[src/rtl/iir_meter_pkg.sv]
// Shared types and width helpers for the IIR output meter.
// Purely declarative: no logic, no latency.
package iir_meter_pkg;

  typedef enum logic [1:0] {
    ST_IDLE   = 2'd0,
    ST_SETTLE = 2'd1,
    ST_ACCUM  = 2'd2,
    ST_HOLD   = 2'd3
  } meter_state_e;

  // The counter spans the longer of the settle run and the window.
  function automatic int cnt_width(input int settle, input int win_log2);
    int win;
    int top;
    win = 1 << win_log2;
    top = (settle > win) ? settle : win;
    return $clog2(top + 1);
  endfunction

  // Sum of 2^win_log2 magnitudes, each below 2^w, fits in w+win_log2 bits.
  function automatic int sum_width(input int w, input int win_log2);
    return w + win_log2;
  endfunction

endpackage

[src/rtl/iir_meter_acc.sv]
// Window statistics datapath: running max/min/peak/sum plus result registers.
// Results load on the same edge as the final update; no backpressure of its own.
module iir_meter_acc
  import iir_meter_pkg::*;
#(
  parameter int W        = 32,
  parameter int WIN_LOG2 = 10
) (
  input  logic                    clk,
  input  logic                    rst,
  input  logic                    clr,
  input  logic                    upd,
  input  logic                    cap,
  input  logic [W-1:0]            x,
  output logic [W-1:0]            res_max,
  output logic [W-1:0]            res_min,
  output logic [W-1:0]            res_peak,
  output logic [W+WIN_LOG2-1:0]   res_sum
);

  localparam int SW = sum_width(W, WIN_LOG2);
  localparam logic [W-1:0] MOST_NEG = {1'b1, {(W-1){1'b0}}};
  localparam logic [W-1:0] MOST_POS = {1'b0, {(W-1){1'b1}}};

  logic [W-1:0]  abs_x;
  logic [W-1:0]  max_q, max_d;
  logic [W-1:0]  min_q, min_d;
  logic [W-1:0]  peak_q, peak_d;
  logic [SW-1:0] sum_q, sum_d;
  logic [W-1:0]  res_max_q, res_max_d;
  logic [W-1:0]  res_min_q, res_min_d;
  logic [W-1:0]  res_peak_q, res_peak_d;
  logic [SW-1:0] res_sum_q, res_sum_d;

  // Unsigned W-bit magnitude: the most negative input maps to 2^(W-1) exactly.
  always_comb begin
    abs_x = x[W-1] ? (~x + W'(1)) : x;
  end

  always_comb begin
    max_d  = max_q;
    min_d  = min_q;
    peak_d = peak_q;
    sum_d  = sum_q;
    if (clr) begin
      max_d  = MOST_NEG;
      min_d  = MOST_POS;
      peak_d = '0;
      sum_d  = '0;
    end else if (upd) begin
      if ($signed(x) > $signed(max_q)) max_d = x;
      if ($signed(x) < $signed(min_q)) min_d = x;
      if (abs_x > peak_q)              peak_d = abs_x;
      sum_d = sum_q + SW'(abs_x);
    end
  end

  always_comb begin
    res_max_d  = res_max_q;
    res_min_d  = res_min_q;
    res_peak_d = res_peak_q;
    res_sum_d  = res_sum_q;
    if (cap) begin
      res_max_d  = max_d;
      res_min_d  = min_d;
      res_peak_d = peak_d;
      res_sum_d  = sum_d;
    end
  end

  always_ff @(posedge clk) begin
    if (rst) begin
      max_q      <= '0;
      min_q      <= '0;
      peak_q     <= '0;
      sum_q      <= '0;
      res_max_q  <= '0;
      res_min_q  <= '0;
      res_peak_q <= '0;
      res_sum_q  <= '0;
    end else begin
      max_q      <= max_d;
      min_q      <= min_d;
      peak_q     <= peak_d;
      sum_q      <= sum_d;
      res_max_q  <= res_max_d;
      res_min_q  <= res_min_d;
      res_peak_q <= res_peak_d;
      res_sum_q  <= res_sum_d;
    end
  end

  assign res_max  = res_max_q;
  assign res_min  = res_min_q;
  assign res_peak = res_peak_q;
  assign res_sum  = res_sum_q;

endmodule

[src/rtl/iir_out_meter.sv]
// Measurement sink: skips a settle run, then gathers max/min/peak/sum over a window.
// res_valid one cycle after the last window sample; results held until res_ready.
module iir_out_meter
  import iir_meter_pkg::*;
#(
  parameter int W        = 32,
  parameter int WIN_LOG2 = 10,
  parameter int SETTLE   = 16
) (
  input  logic                  clk,
  input  logic                  rst,
  input  logic                  in_valid,
  input  logic [W-1:0]          in_data,
  input  logic                  start,
  output logic                  busy,
  output logic                  res_valid,
  input  logic                  res_ready,
  output logic [W-1:0]          res_max,
  output logic [W-1:0]          res_min,
  output logic [W-1:0]          res_peak,
  output logic [W+WIN_LOG2-1:0] res_sum
);

  localparam int CW = cnt_width(SETTLE, WIN_LOG2);
  localparam logic [CW-1:0] WIN_LAST    = CW'((1 << WIN_LOG2) - 1);
  localparam logic [CW-1:0] SETTLE_LAST = CW'((SETTLE > 0) ? SETTLE - 1 : 0);

  meter_state_e  state_q, state_d;
  logic [CW-1:0] cnt_q, cnt_d;
  logic          busy_q, busy_d;
  logic          res_valid_q, res_valid_d;
  logic          acc_clr, acc_upd, acc_cap;

  always_ff @(posedge clk) begin
    if (rst) begin
      state_q     <= ST_IDLE;
      cnt_q       <= '0;
      busy_q      <= 1'b0;
      res_valid_q <= 1'b0;
    end else begin
      state_q     <= state_d;
      cnt_q       <= cnt_d;
      busy_q      <= busy_d;
      res_valid_q <= res_valid_d;
    end
  end

  always_comb begin
    state_d = state_q;
    cnt_d   = cnt_q;
    case (state_q)
      ST_IDLE: begin
        if (start) begin
          cnt_d   = '0;
          state_d = (SETTLE > 0) ? ST_SETTLE : ST_ACCUM;
        end
      end
      ST_SETTLE: begin
        if (in_valid) begin
          if (cnt_q == SETTLE_LAST) begin
            cnt_d   = '0;
            state_d = ST_ACCUM;
          end else begin
            cnt_d = cnt_q + CW'(1);
          end
        end
      end
      ST_ACCUM: begin
        if (in_valid) begin
          if (cnt_q == WIN_LAST) begin
            cnt_d   = '0;
            state_d = ST_HOLD;
          end else begin
            cnt_d = cnt_q + CW'(1);
          end
        end
      end
      ST_HOLD: begin
        // A start arriving with the handshake is deliberately dropped here.
        if (res_valid_q && res_ready) state_d = ST_IDLE;
      end
      default: state_d = ST_IDLE;
    endcase
  end

  always_comb begin
    busy_d      = (state_d != ST_IDLE);
    res_valid_d = (state_d == ST_HOLD);
    acc_clr     = (state_q == ST_IDLE) && start;
    acc_upd     = (state_q == ST_ACCUM) && in_valid;
    acc_cap     = acc_upd && (cnt_q == WIN_LAST);
  end

  iir_meter_acc #(
    .W        (W),
    .WIN_LOG2 (WIN_LOG2)
  ) u_acc (
    .clk      (clk),
    .rst      (rst),
    .clr      (acc_clr),
    .upd      (acc_upd),
    .cap      (acc_cap),
    .x        (in_data),
    .res_max  (res_max),
    .res_min  (res_min),
    .res_peak (res_peak),
    .res_sum  (res_sum)
  );

  assign busy      = busy_q;
  assign res_valid = res_valid_q;

endmodule

[config.mk]
export PLATFORM = asap7
export DESIGN_NAME = iir_out_meter
export DESIGN_NICKNAME = d
export VERILOG_FILES = /design/src/rtl/iir_meter_pkg.sv /design/src/rtl/iir_meter_acc.sv /design/src/rtl/iir_out_meter.sv
export SDC_FILE = /design/constraint.sdc
export NUM_CORES = 1
export LEC_CHECK = 0
export ABC_CLOCK_PERIOD_IN_PS = 1400
export BUFFER_PORTS_ARGS = -buffer_cell BUFx2_ASAP7_75t_R
export CAP_MARGIN = 20
export CORE_MARGIN = 1
export CORE_UTILIZATION = 40
export CORNER = TC
export CTS_CLUSTER_SIZE = 12
export DETAILED_ROUTE_END_ITERATION = 8
export HOLD_SLACK_MARGIN = 10.0
export SETUP_SLACK_MARGIN = 2.0
export SLEW_MARGIN = 20
export SYNTH_ARGS = -nofsm -noshare
export SYNTH_HDL_FRONTEND = slang
export SYNTH_SLANG_ARGS = --single-unit
[constraint.sdc]
# times in ps, capacitances in fF
create_clock -name clk -period 1400 [get_ports clk]
set_input_delay 0 -clock clk [delete_from_list [all_inputs] [get_ports clk]]
set_output_delay 0 -clock clk [all_outputs]
set_load 3 [all_outputs]
== Yosys cells after proc, flatten, opt, wreduce, memory -nomap -nowiden ==
Cells that the tools add are included.
Storage, ports and cells
  flip-flop bits (word level): 291
  input bits: 37
  word-level logic and storage cells: 61
Operators by class
  add/subtract/negate cells: 3
  order comparisons: 3
  equality and inequality tests: 9
  multiplexer cells: 25
  bitwise operators: 1
  reduce and logical (&&, ||, !) cells: 8
Operators with widths (number)
  $mux W32: 10
  $mux W42: 2
  $gt A32 B32 Y1: 2
  $mux W11: 5
  $add A42 B32 Y42: 1
  $pmux W11 S3: 1
  $add A32 B1 Y32 const B: 1
  $lt A32 B32 Y1: 1
  $not A32 Y32: 1
  $mux W2: 6
  $add A11 B1 Y11 const B: 1
  $eq A11 B10 Y1 const B: 1
  $eq A11 B4 Y1 const B: 1
  $pmux W2 S4: 1
  $eq A2 B2 Y1 const B: 3
  $ne A2 B2 Y1 const B: 3
  $logic_and A1 B1 Y1: 4
  $reduce_and A4 Y1: 1
  $reduce_bool A3 Y1: 1
  $eq A2 B1 Y1 const B: 1
  $logic_not A2 Y1: 1
  $reduce_bool A2 Y1: 1

== Longest topological paths before layout ==
  depth in word-level cells: 7
  gate-level depth with buffers: 17
  mapped depth without buffers: 13

== Cells and area by module ==
From an unflattened synthesis, not the netlist that was laid out.
Unflattened totals
  cell total of the unflattened synthesis: 2239
  area total of the unflattened synthesis: 285.170 µm²
By module, submodules not included
  iir_meter_acc: instances 1, cells an instance 2125, area an instance 271.523 µm², sequential area each 80.482 µm²
  iir_out_meter: instances 1, cells an instance 114, area an instance 13.647 µm², sequential area each 4.374 µm²

== Least setup slack after synthesis ==
Ideal clock, no wire load.
  kind: input -> register
  start: input port in_data[0]
  end: register u_acc.res_sum_q[40] (netlist: u_acc.res_sum[40])
  library setup time: 20.4 ps
  data arrival time: 498.1 ps
  setup slack: 881.5 ps
  stages on the path: 14
  buffers on the path: 2
  path through: BUFx6f > OR5x1 > OR5x1 > BUFx6f > OA31x2 > AOI211x1 > XNOR2x2 > OR4x1 > OR4x1 > OR3x1 > OA21x2 > OR4x1 > NOR2x1 > AO221x1
Between the ends
  longest elaborated chain between the ends: 6
RTL lines
  start: declaration: line iir_out_meter.sv:13  | input logic [W-1:0] in_data,
  $not A32 Y32: line iir_meter_acc.sv:37  | abs_x = x[W-1] ? (~x + W'(1)) : x;
  $add A32 B1 Y32: line iir_meter_acc.sv:37
  $mux W32 (*): line iir_meter_acc.sv:37
  $add A42 B32 Y42 (*): line iir_meter_acc.sv:54  | sum_d = sum_q + SW'(abs_x);
  $mux W42 (*): line iir_meter_acc.sv:50  | end else if (upd) begin
  $mux W42 (*): line iir_meter_acc.sv:45  | if (clr) begin
  end signal: assignment: line iir_meter_acc.sv:89  | res_sum_q <= res_sum_d;
  end: declaration: line iir_meter_acc.sv:33  | logic [SW-1:0] res_sum_q, res_sum_d;
Mark *: on every way between the ends. The rest lies on a longest branch, timed or not.
A chain may end at the register's enable or synchronous reset.

== Worst setup path in the final report ==
  start: input port in_data[0]
  end: register u_acc.res_peak_q[28] (netlist: u_acc.res_peak[28])
Between the ends
  longest elaborated chain between the ends: 7
RTL lines
  $not A32 Y32: line iir_meter_acc.sv:37
  $add A32 B1 Y32: line iir_meter_acc.sv:37
  $mux W32 (*): line iir_meter_acc.sv:37
  $gt A32 B32 Y1: line iir_meter_acc.sv:53  | if (abs_x > peak_q) peak_d = abs_x;
  $mux W32 (*): line iir_meter_acc.sv:53
  $mux W32 (*): line iir_meter_acc.sv:50
  $mux W32 (*): line iir_meter_acc.sv:45
  end signal: assignment: line iir_meter_acc.sv:88  | res_peak_q <= res_peak_d;
  end: declaration: line iir_meter_acc.sv:32  | logic [W-1:0] res_peak_q, res_peak_d;
Marked as above.

==> flow_summary.html <==
<table>
<tr><th>Metric</th><th>Value</th></tr>
<tr><th colspan="2">Detailed routing</th></tr>
<tr><td>Residual antenna-violating net count after detailed routing</td><td>0</td></tr>
<tr><td>First-iteration detailed-routing DRC count</td><td>526</td></tr>
<tr><td>First-pass detailed-route iteration total</td><td>4</td></tr>
<tr><td>Via-per-instance ratio</td><td>8.21</td></tr>
<tr><td>Wire length per cell</td><td>2.80 µm</td></tr>
<tr><td>Total routed wirelength</td><td>7.68 mm</td></tr>
<tr><td>Routed M2 length</td><td>2.93 mm</td></tr>
<tr><td>Overall via count from detail_route</td><td>22500</td></tr>
<tr><td>M3 WL post-DR</td><td>3.93 mm</td></tr>
<tr><td>Post-route DRC</td><td>0</td></tr>
<tr><td>M4 routed WL</td><td>586 µm</td></tr>
<tr><th colspan="2">Job</th></tr>
<tr><td>Max capacitance violation total</td><td>0</td></tr>
<tr><th colspan="2">Clock network</th></tr>
<tr><td>Clk root buf</td><td>BUFx8_ASAP7_75t_R</td></tr>
<tr><td>Buffer levels on the longest clock path</td><td>3</td></tr>
<tr><td>Source-to-sink clock delay at the later pin of the worst-skew pair</td><td>101 ps</td></tr>
<tr><td>TritonCTS clock tree</td><td>built</td></tr>
<tr><td>CTS Buf Count</td><td>28</td></tr>
<tr><td>Clock-pin slew on the worst setup and hold paths</td><td>13 ps</td></tr>
<tr><td>Clock H-tree levels</td><td>1</td></tr>
<tr><td>Clock sink count</td><td>291</td></tr>
<tr><th colspan="2">Outcome</th></tr>
<tr><td>Result of the run</td><td>finished clean</td></tr>
<tr><th colspan="2">Layout</th></tr>
<tr><td>Most common cell after layout, fill and taps aside</td><td>DFFHQNx1_ASAP7_75t_R</td></tr>
<tr><td>Antenna cell count</td><td>0</td></tr>
<tr><td>Layout Nets</td><td>2533</td></tr>
<tr><td>Area growth from synthesis to layout</td><td>9.77%</td></tr>
<tr><td>Cell area after layout</td><td>319 µm²</td></tr>
<tr><td>Fraction of final layout cells with drive strength greater than 1</td><td>40.7%</td></tr>
<tr><td>Commonest cells after routing, fill and taps aside</td><td>DFFHQNx1_ASAP7_75t_R (291), BUFx2_ASAP7_75t_R (289), INVx1_ASAP7_75t_R (231)</td></tr>
<tr><td>Post-layout util</td><td>44.3%</td></tr>
<tr><td>Fillers</td><td>3668</td></tr>
<tr><th colspan="2">Placed design</th></tr>
<tr><td>Total half-perimeter wirelength after legalization and detailed placement</td><td>5.47 mm</td></tr>
<tr><td>Port buffer count</td><td>176</td></tr>
<tr><td>Placed standard-cell area</td><td>299 µm²</td></tr>
<tr><td>Final Wtd Congestion</td><td>0.603</td></tr>
<tr><th colspan="2">STA</th></tr>
<tr><td>Number of max-slew violations in the final report</td><td>0</td></tr>
<tr><td>Final number of hold-violating endpoints</td><td>0</td></tr>
<tr><td>Maximum clock rate</td><td>1390 MHz</td></tr>
<tr><td>Transition at the pin with the smallest max-transition slack</td><td>251 ps</td></tr>
<tr><td>Relative slew slack</td><td>21.5%</td></tr>
<tr><td>Final worst clock skew</td><td>12.0 ps</td></tr>
<tr><td>Setup_tns</td><td>0 ps</td></tr>
<tr><td>Fin crit period</td><td>721 ps</td></tr>
<tr><td>RSZ-0062 raised after global routing</td><td>false</td></tr>
<tr><td>Final setup violation count</td><td>0</td></tr>
<tr><td>Tcrit/Tclk final</td><td>51.5%</td></tr>
<tr><th colspan="2">Power and ir drop</th></tr>
<tr><td>Share of power burned in the clock network</td><td>40.1%</td></tr>
<tr><td>Sw Pwr</td><td>0.154 mW</td></tr>
<tr><td>Combinational power share</td><td>16.1%</td></tr>
<tr><td>Standby leakage power</td><td>305 nW</td></tr>
<tr><td>Pwr/cell area</td><td>1820 nW/µm²</td></tr>
<tr><td>Proportion of power drawn by flip-flops and latches</td><td>43.8%</td></tr>
<tr><td>Fraction of power spent switching nets</td><td>26.6%</td></tr>
<tr><td>Internal cell power</td><td>0.425 mW</td></tr>
<tr><td>IR drop worst, VDD</td><td>1060 µV</td></tr>
<tr><th colspan="2">Logic synthesis</th></tr>
<tr><td>Top FF cell, synth</td><td>DFFHQNx1_ASAP7_75t_R</td></tr>
<tr><td>Sequential fraction of the synthesis area</td><td>29.2%</td></tr>
<tr><td>Library cell occupying the most area in the post-synthesis netlist</td><td>DFFHQNx1_ASAP7_75t_R</td></tr>
<tr><td>Ranking of synthesized cells by area</td><td>DFFHQNx1_ASAP7_75t_R (29%), OA211x2_ASAP7_75t_R (6.8%), XNOR2x2_ASAP7_75t_R (5.5%), NOR2x1_ASAP7_75t_R (4.5%), OA21x2_ASAP7_75t_R (4.4%)</td></tr>
<tr><td>Netlist Area Pre-Place</td><td>290 µm²</td></tr>
<tr><td>Asr flop ratio synth</td><td>0%</td></tr>
<tr><td>Synthesized netlist cell count</td><td>2330</td></tr>
<tr><td>Number of library cell types mapped by synthesis</td><td>42</td></tr>
<tr><td>Yosys warning count</td><td>1</td></tr>
<tr><td>Seq cells post-synth</td><td>291</td></tr>
<tr><td>Avg Synthesized Cell Area</td><td>0.125 µm²</td></tr>
<tr><td>Net count after synthesis</td><td>2368</td></tr>
<tr><td>Proportion of netlist area held by the largest area contributor</td><td>29.2%</td></tr>
<tr><th colspan="2">Worst setup path</th></tr>
<tr><td>Kind of cell adding the most delay to the critical path</td><td>simple AND/OR/NAND/NOR gates</td></tr>
<tr><td>Peak per-stage delay on the critical path</td><td>120 ps</td></tr>
<tr><td>Endpoint kind of the worst setup timing path</td><td>register</td></tr>
<tr><td>Critical path start-end classification</td><td>input port to register</td></tr>
<tr><td>Arr. time, crit path</td><td>808 ps</td></tr>
<tr><td>Highest fanout seen on the critical path</td><td>69</td></tr>
<tr><td>Crit start category</td><td>input port</td></tr>
<tr><td>Cell with the biggest individual delay on the critical path</td><td>OR5x1_ASAP7_75t_R</td></tr>
<tr><td>CP Cell Sequence</td><td>BUFx2 -&gt; BUFx2 -&gt; OR5x1 -&gt; OR5x1 -&gt; OR4x1 -&gt; NAND3x1 -&gt; OA22x2 -&gt; AND5x1 -&gt; AND2x2 -&gt; AO31x2 -&gt; AO31x2 -&gt; BUFx3 -&gt; NAND2x1 -&gt; OA211x2 -&gt; OA21x2</td></tr>
<tr><td>Combined buffer and inverter count along the critical path</td><td>3</td></tr>
<tr><td>Req. time, crit path</td><td>1486 ps</td></tr>
<tr><th colspan="2">Floorplanning</th></tr>
<tr><td>Height of the die</td><td>28.9 µm</td></tr>
<tr><td>Row count</td><td>99</td></tr>
<tr><td>Initial core utilization</td><td>40.4%</td></tr>
<tr><td>I/O Pins</td><td>177</td></tr>
<tr><td>Floorplan die area</td><td>837 µm²</td></tr>
<tr><td>Die extent in x</td><td>28.9 µm</td></tr>
<tr><td>Placeable core region</td><td>719 µm²</td></tr>
<tr><th colspan="2">Global routing</th></tr>
<tr><td>Sum of overflow across all layers after global routing</td><td>0</td></tr>
<tr><td>Wire length of the first global-routing pass</td><td>11.4 mm</td></tr>
<tr><td>Vias in the first global route</td><td>20500</td></tr>
<tr><td>Maximum number of pins on one net before global-route repair</td><td>88</td></tr>
<tr><td>Total global routing track utilization</td><td>10.6%</td></tr>
<tr><th colspan="2">Worst hold path</th></tr>
<tr><td>Class of the worst hold path</td><td>input port to register</td></tr>
</table>
==> area by class of cell <==
class                           count  area [µm²]  area share (%)
Clock inverter                      1       0.350           0.110
Sequential cell                   291        84.9            26.6
Timing Repair Buffer              312        25.0            7.86
Clock buffer                       29        8.86            2.78
Tap cell                          248        7.23            2.27
Multi-Input combinational cell   1630         182            57.2
Inverter                          232        10.2            3.19
==> path summary, 6_finish.rpt <==
| path | endpoint | slack [ps] | from | depth (start not counted) |
|---|---|---|---|---|
| max | u_acc.res_peak[28] | 679 | in_data[0] | 15 |
| min | u_acc.peak_q[31] | 13 | start | 4 |
| max reg2reg | u_acc.res_max[6] | 830 | u_acc.max_q[0] | 14 |
| min reg2reg | u_acc.res_sum[15] | 67 | u_acc.res_sum[15] | 2 |
==> stage by stage <==
step           setup WS [ps]  std cells  power (mW)  hold slack (ps)
2_1_floorplan            881       2330       0.336             8.95
6_report                 679       2743       0.580             13.0
3_3_place_gp             630       2592       0.347             32.4
3_5_place_dp             622       2594       0.348             32.6
4_1_cts                  700       2736       0.580             10.1
5_1_grt                  666       2743       0.593             13.0
==> tightest hold or removal path, delay by kind of cell <==
kind                   cells  cell delay [ps]
buffers and inverters      1               15
and+or+nand+nor            2               71
AOI/OAI and AO/OA          1               37
==> synth_stat cells, types with 11 or more instances <==
| cell type | number |
|---|---|
| OR3x1_ASAP7_75t_R | 85 |
| XOR2x2_ASAP7_75t_R | 52 |
| AND4x1_ASAP7_75t_R | 26 |
| XNOR2x2_ASAP7_75t_R | 100 |
| OR5x1_ASAP7_75t_R | 20 |
| AOI211x1_ASAP7_75t_R | 11 |
| OA211x2_ASAP7_75t_R | 169 |
| AO21x1_ASAP7_75t_R | 140 |
| AOI21x1_ASAP7_75t_R | 90 |
| AOI22x1_ASAP7_75t_R | 16 |
| OAI22x1_ASAP7_75t_R | 12 |
| AND3x1_ASAP7_75t_R | 68 |
| NOR2x1_ASAP7_75t_R | 148 |
| NAND2x1_ASAP7_75t_R | 140 |
| AND5x1_ASAP7_75t_R | 11 |
| MAJx2_ASAP7_75t_R | 42 |
| OR2x2_ASAP7_75t_R | 63 |
| INVx1_ASAP7_75t_R | 232 |
| OA22x2_ASAP7_75t_R | 11 |
| AO221x1_ASAP7_75t_R | 52 |
| OAI21x1_ASAP7_75t_R | 32 |
| BUFx2_ASAP7_75t_R | 171 |
| OA21x2_ASAP7_75t_R | 124 |
| DFFHQNx1_ASAP7_75t_R | 291 |
| AND2x2_ASAP7_75t_R | 74 |
| AO22x1_ASAP7_75t_R | 21 |
| OR4x1_ASAP7_75t_R | 57 |
| OA31x2_ASAP7_75t_R | 19 |
==> cells by family (layout without fill, tap and decap cells) <==
group	after synthesis	in the layout	synth area share [%]
xor+xnor	154	154	8.52
compound gates	724	724	29.7
fa+ha+maj	43	43	1.97
simple gates	709	709	22.5
flops	291	291	29.2
buf+inv	409	574	8.03
==> sequential cells by signal, summed over array words and instances (netlist names), 11 cells and up <==
signal          cells
cnt_q              11
u_acc.res_max      32
u_acc.res_peak     32
u_acc.sum_q        42
u_acc.min_q        32
u_acc.res_sum      42
u_acc.res_min      32
u_acc.max_q        32
u_acc.peak_q       32
==> layer usage <==
metal	vias to the layer above	track usage, %	share of wire [%]
M6	0	0	0
M7	-	0	0
M3	1140	23.2	51
M2	12700	24.0	38
M1	8506	-	-
M5	0	2.07	2.9
M4	201	2.11	7.6
==> power by group through the flow <==
stage | clock network, mW | registers (mW) | logic (mW)
finish | 0.232 | 0.254 | 0.0935
global route | 0.243 | 0.254 | 0.0967
CTS | 0.234 | 0.254 | 0.0919
detailed placement | 0 | 0.260 | 0.0874
global placement | 0 | 0.260 | 0.0865
floorplan | 0 | 0.260 | 0.0754
==> repair_timing <==
item,CTS,global route
setup buffers,0,0
gates resized for setup,0,0
hold endpoints to repair,203,1
hold buffers,112,2
Power figures use the tool's default switching activity.
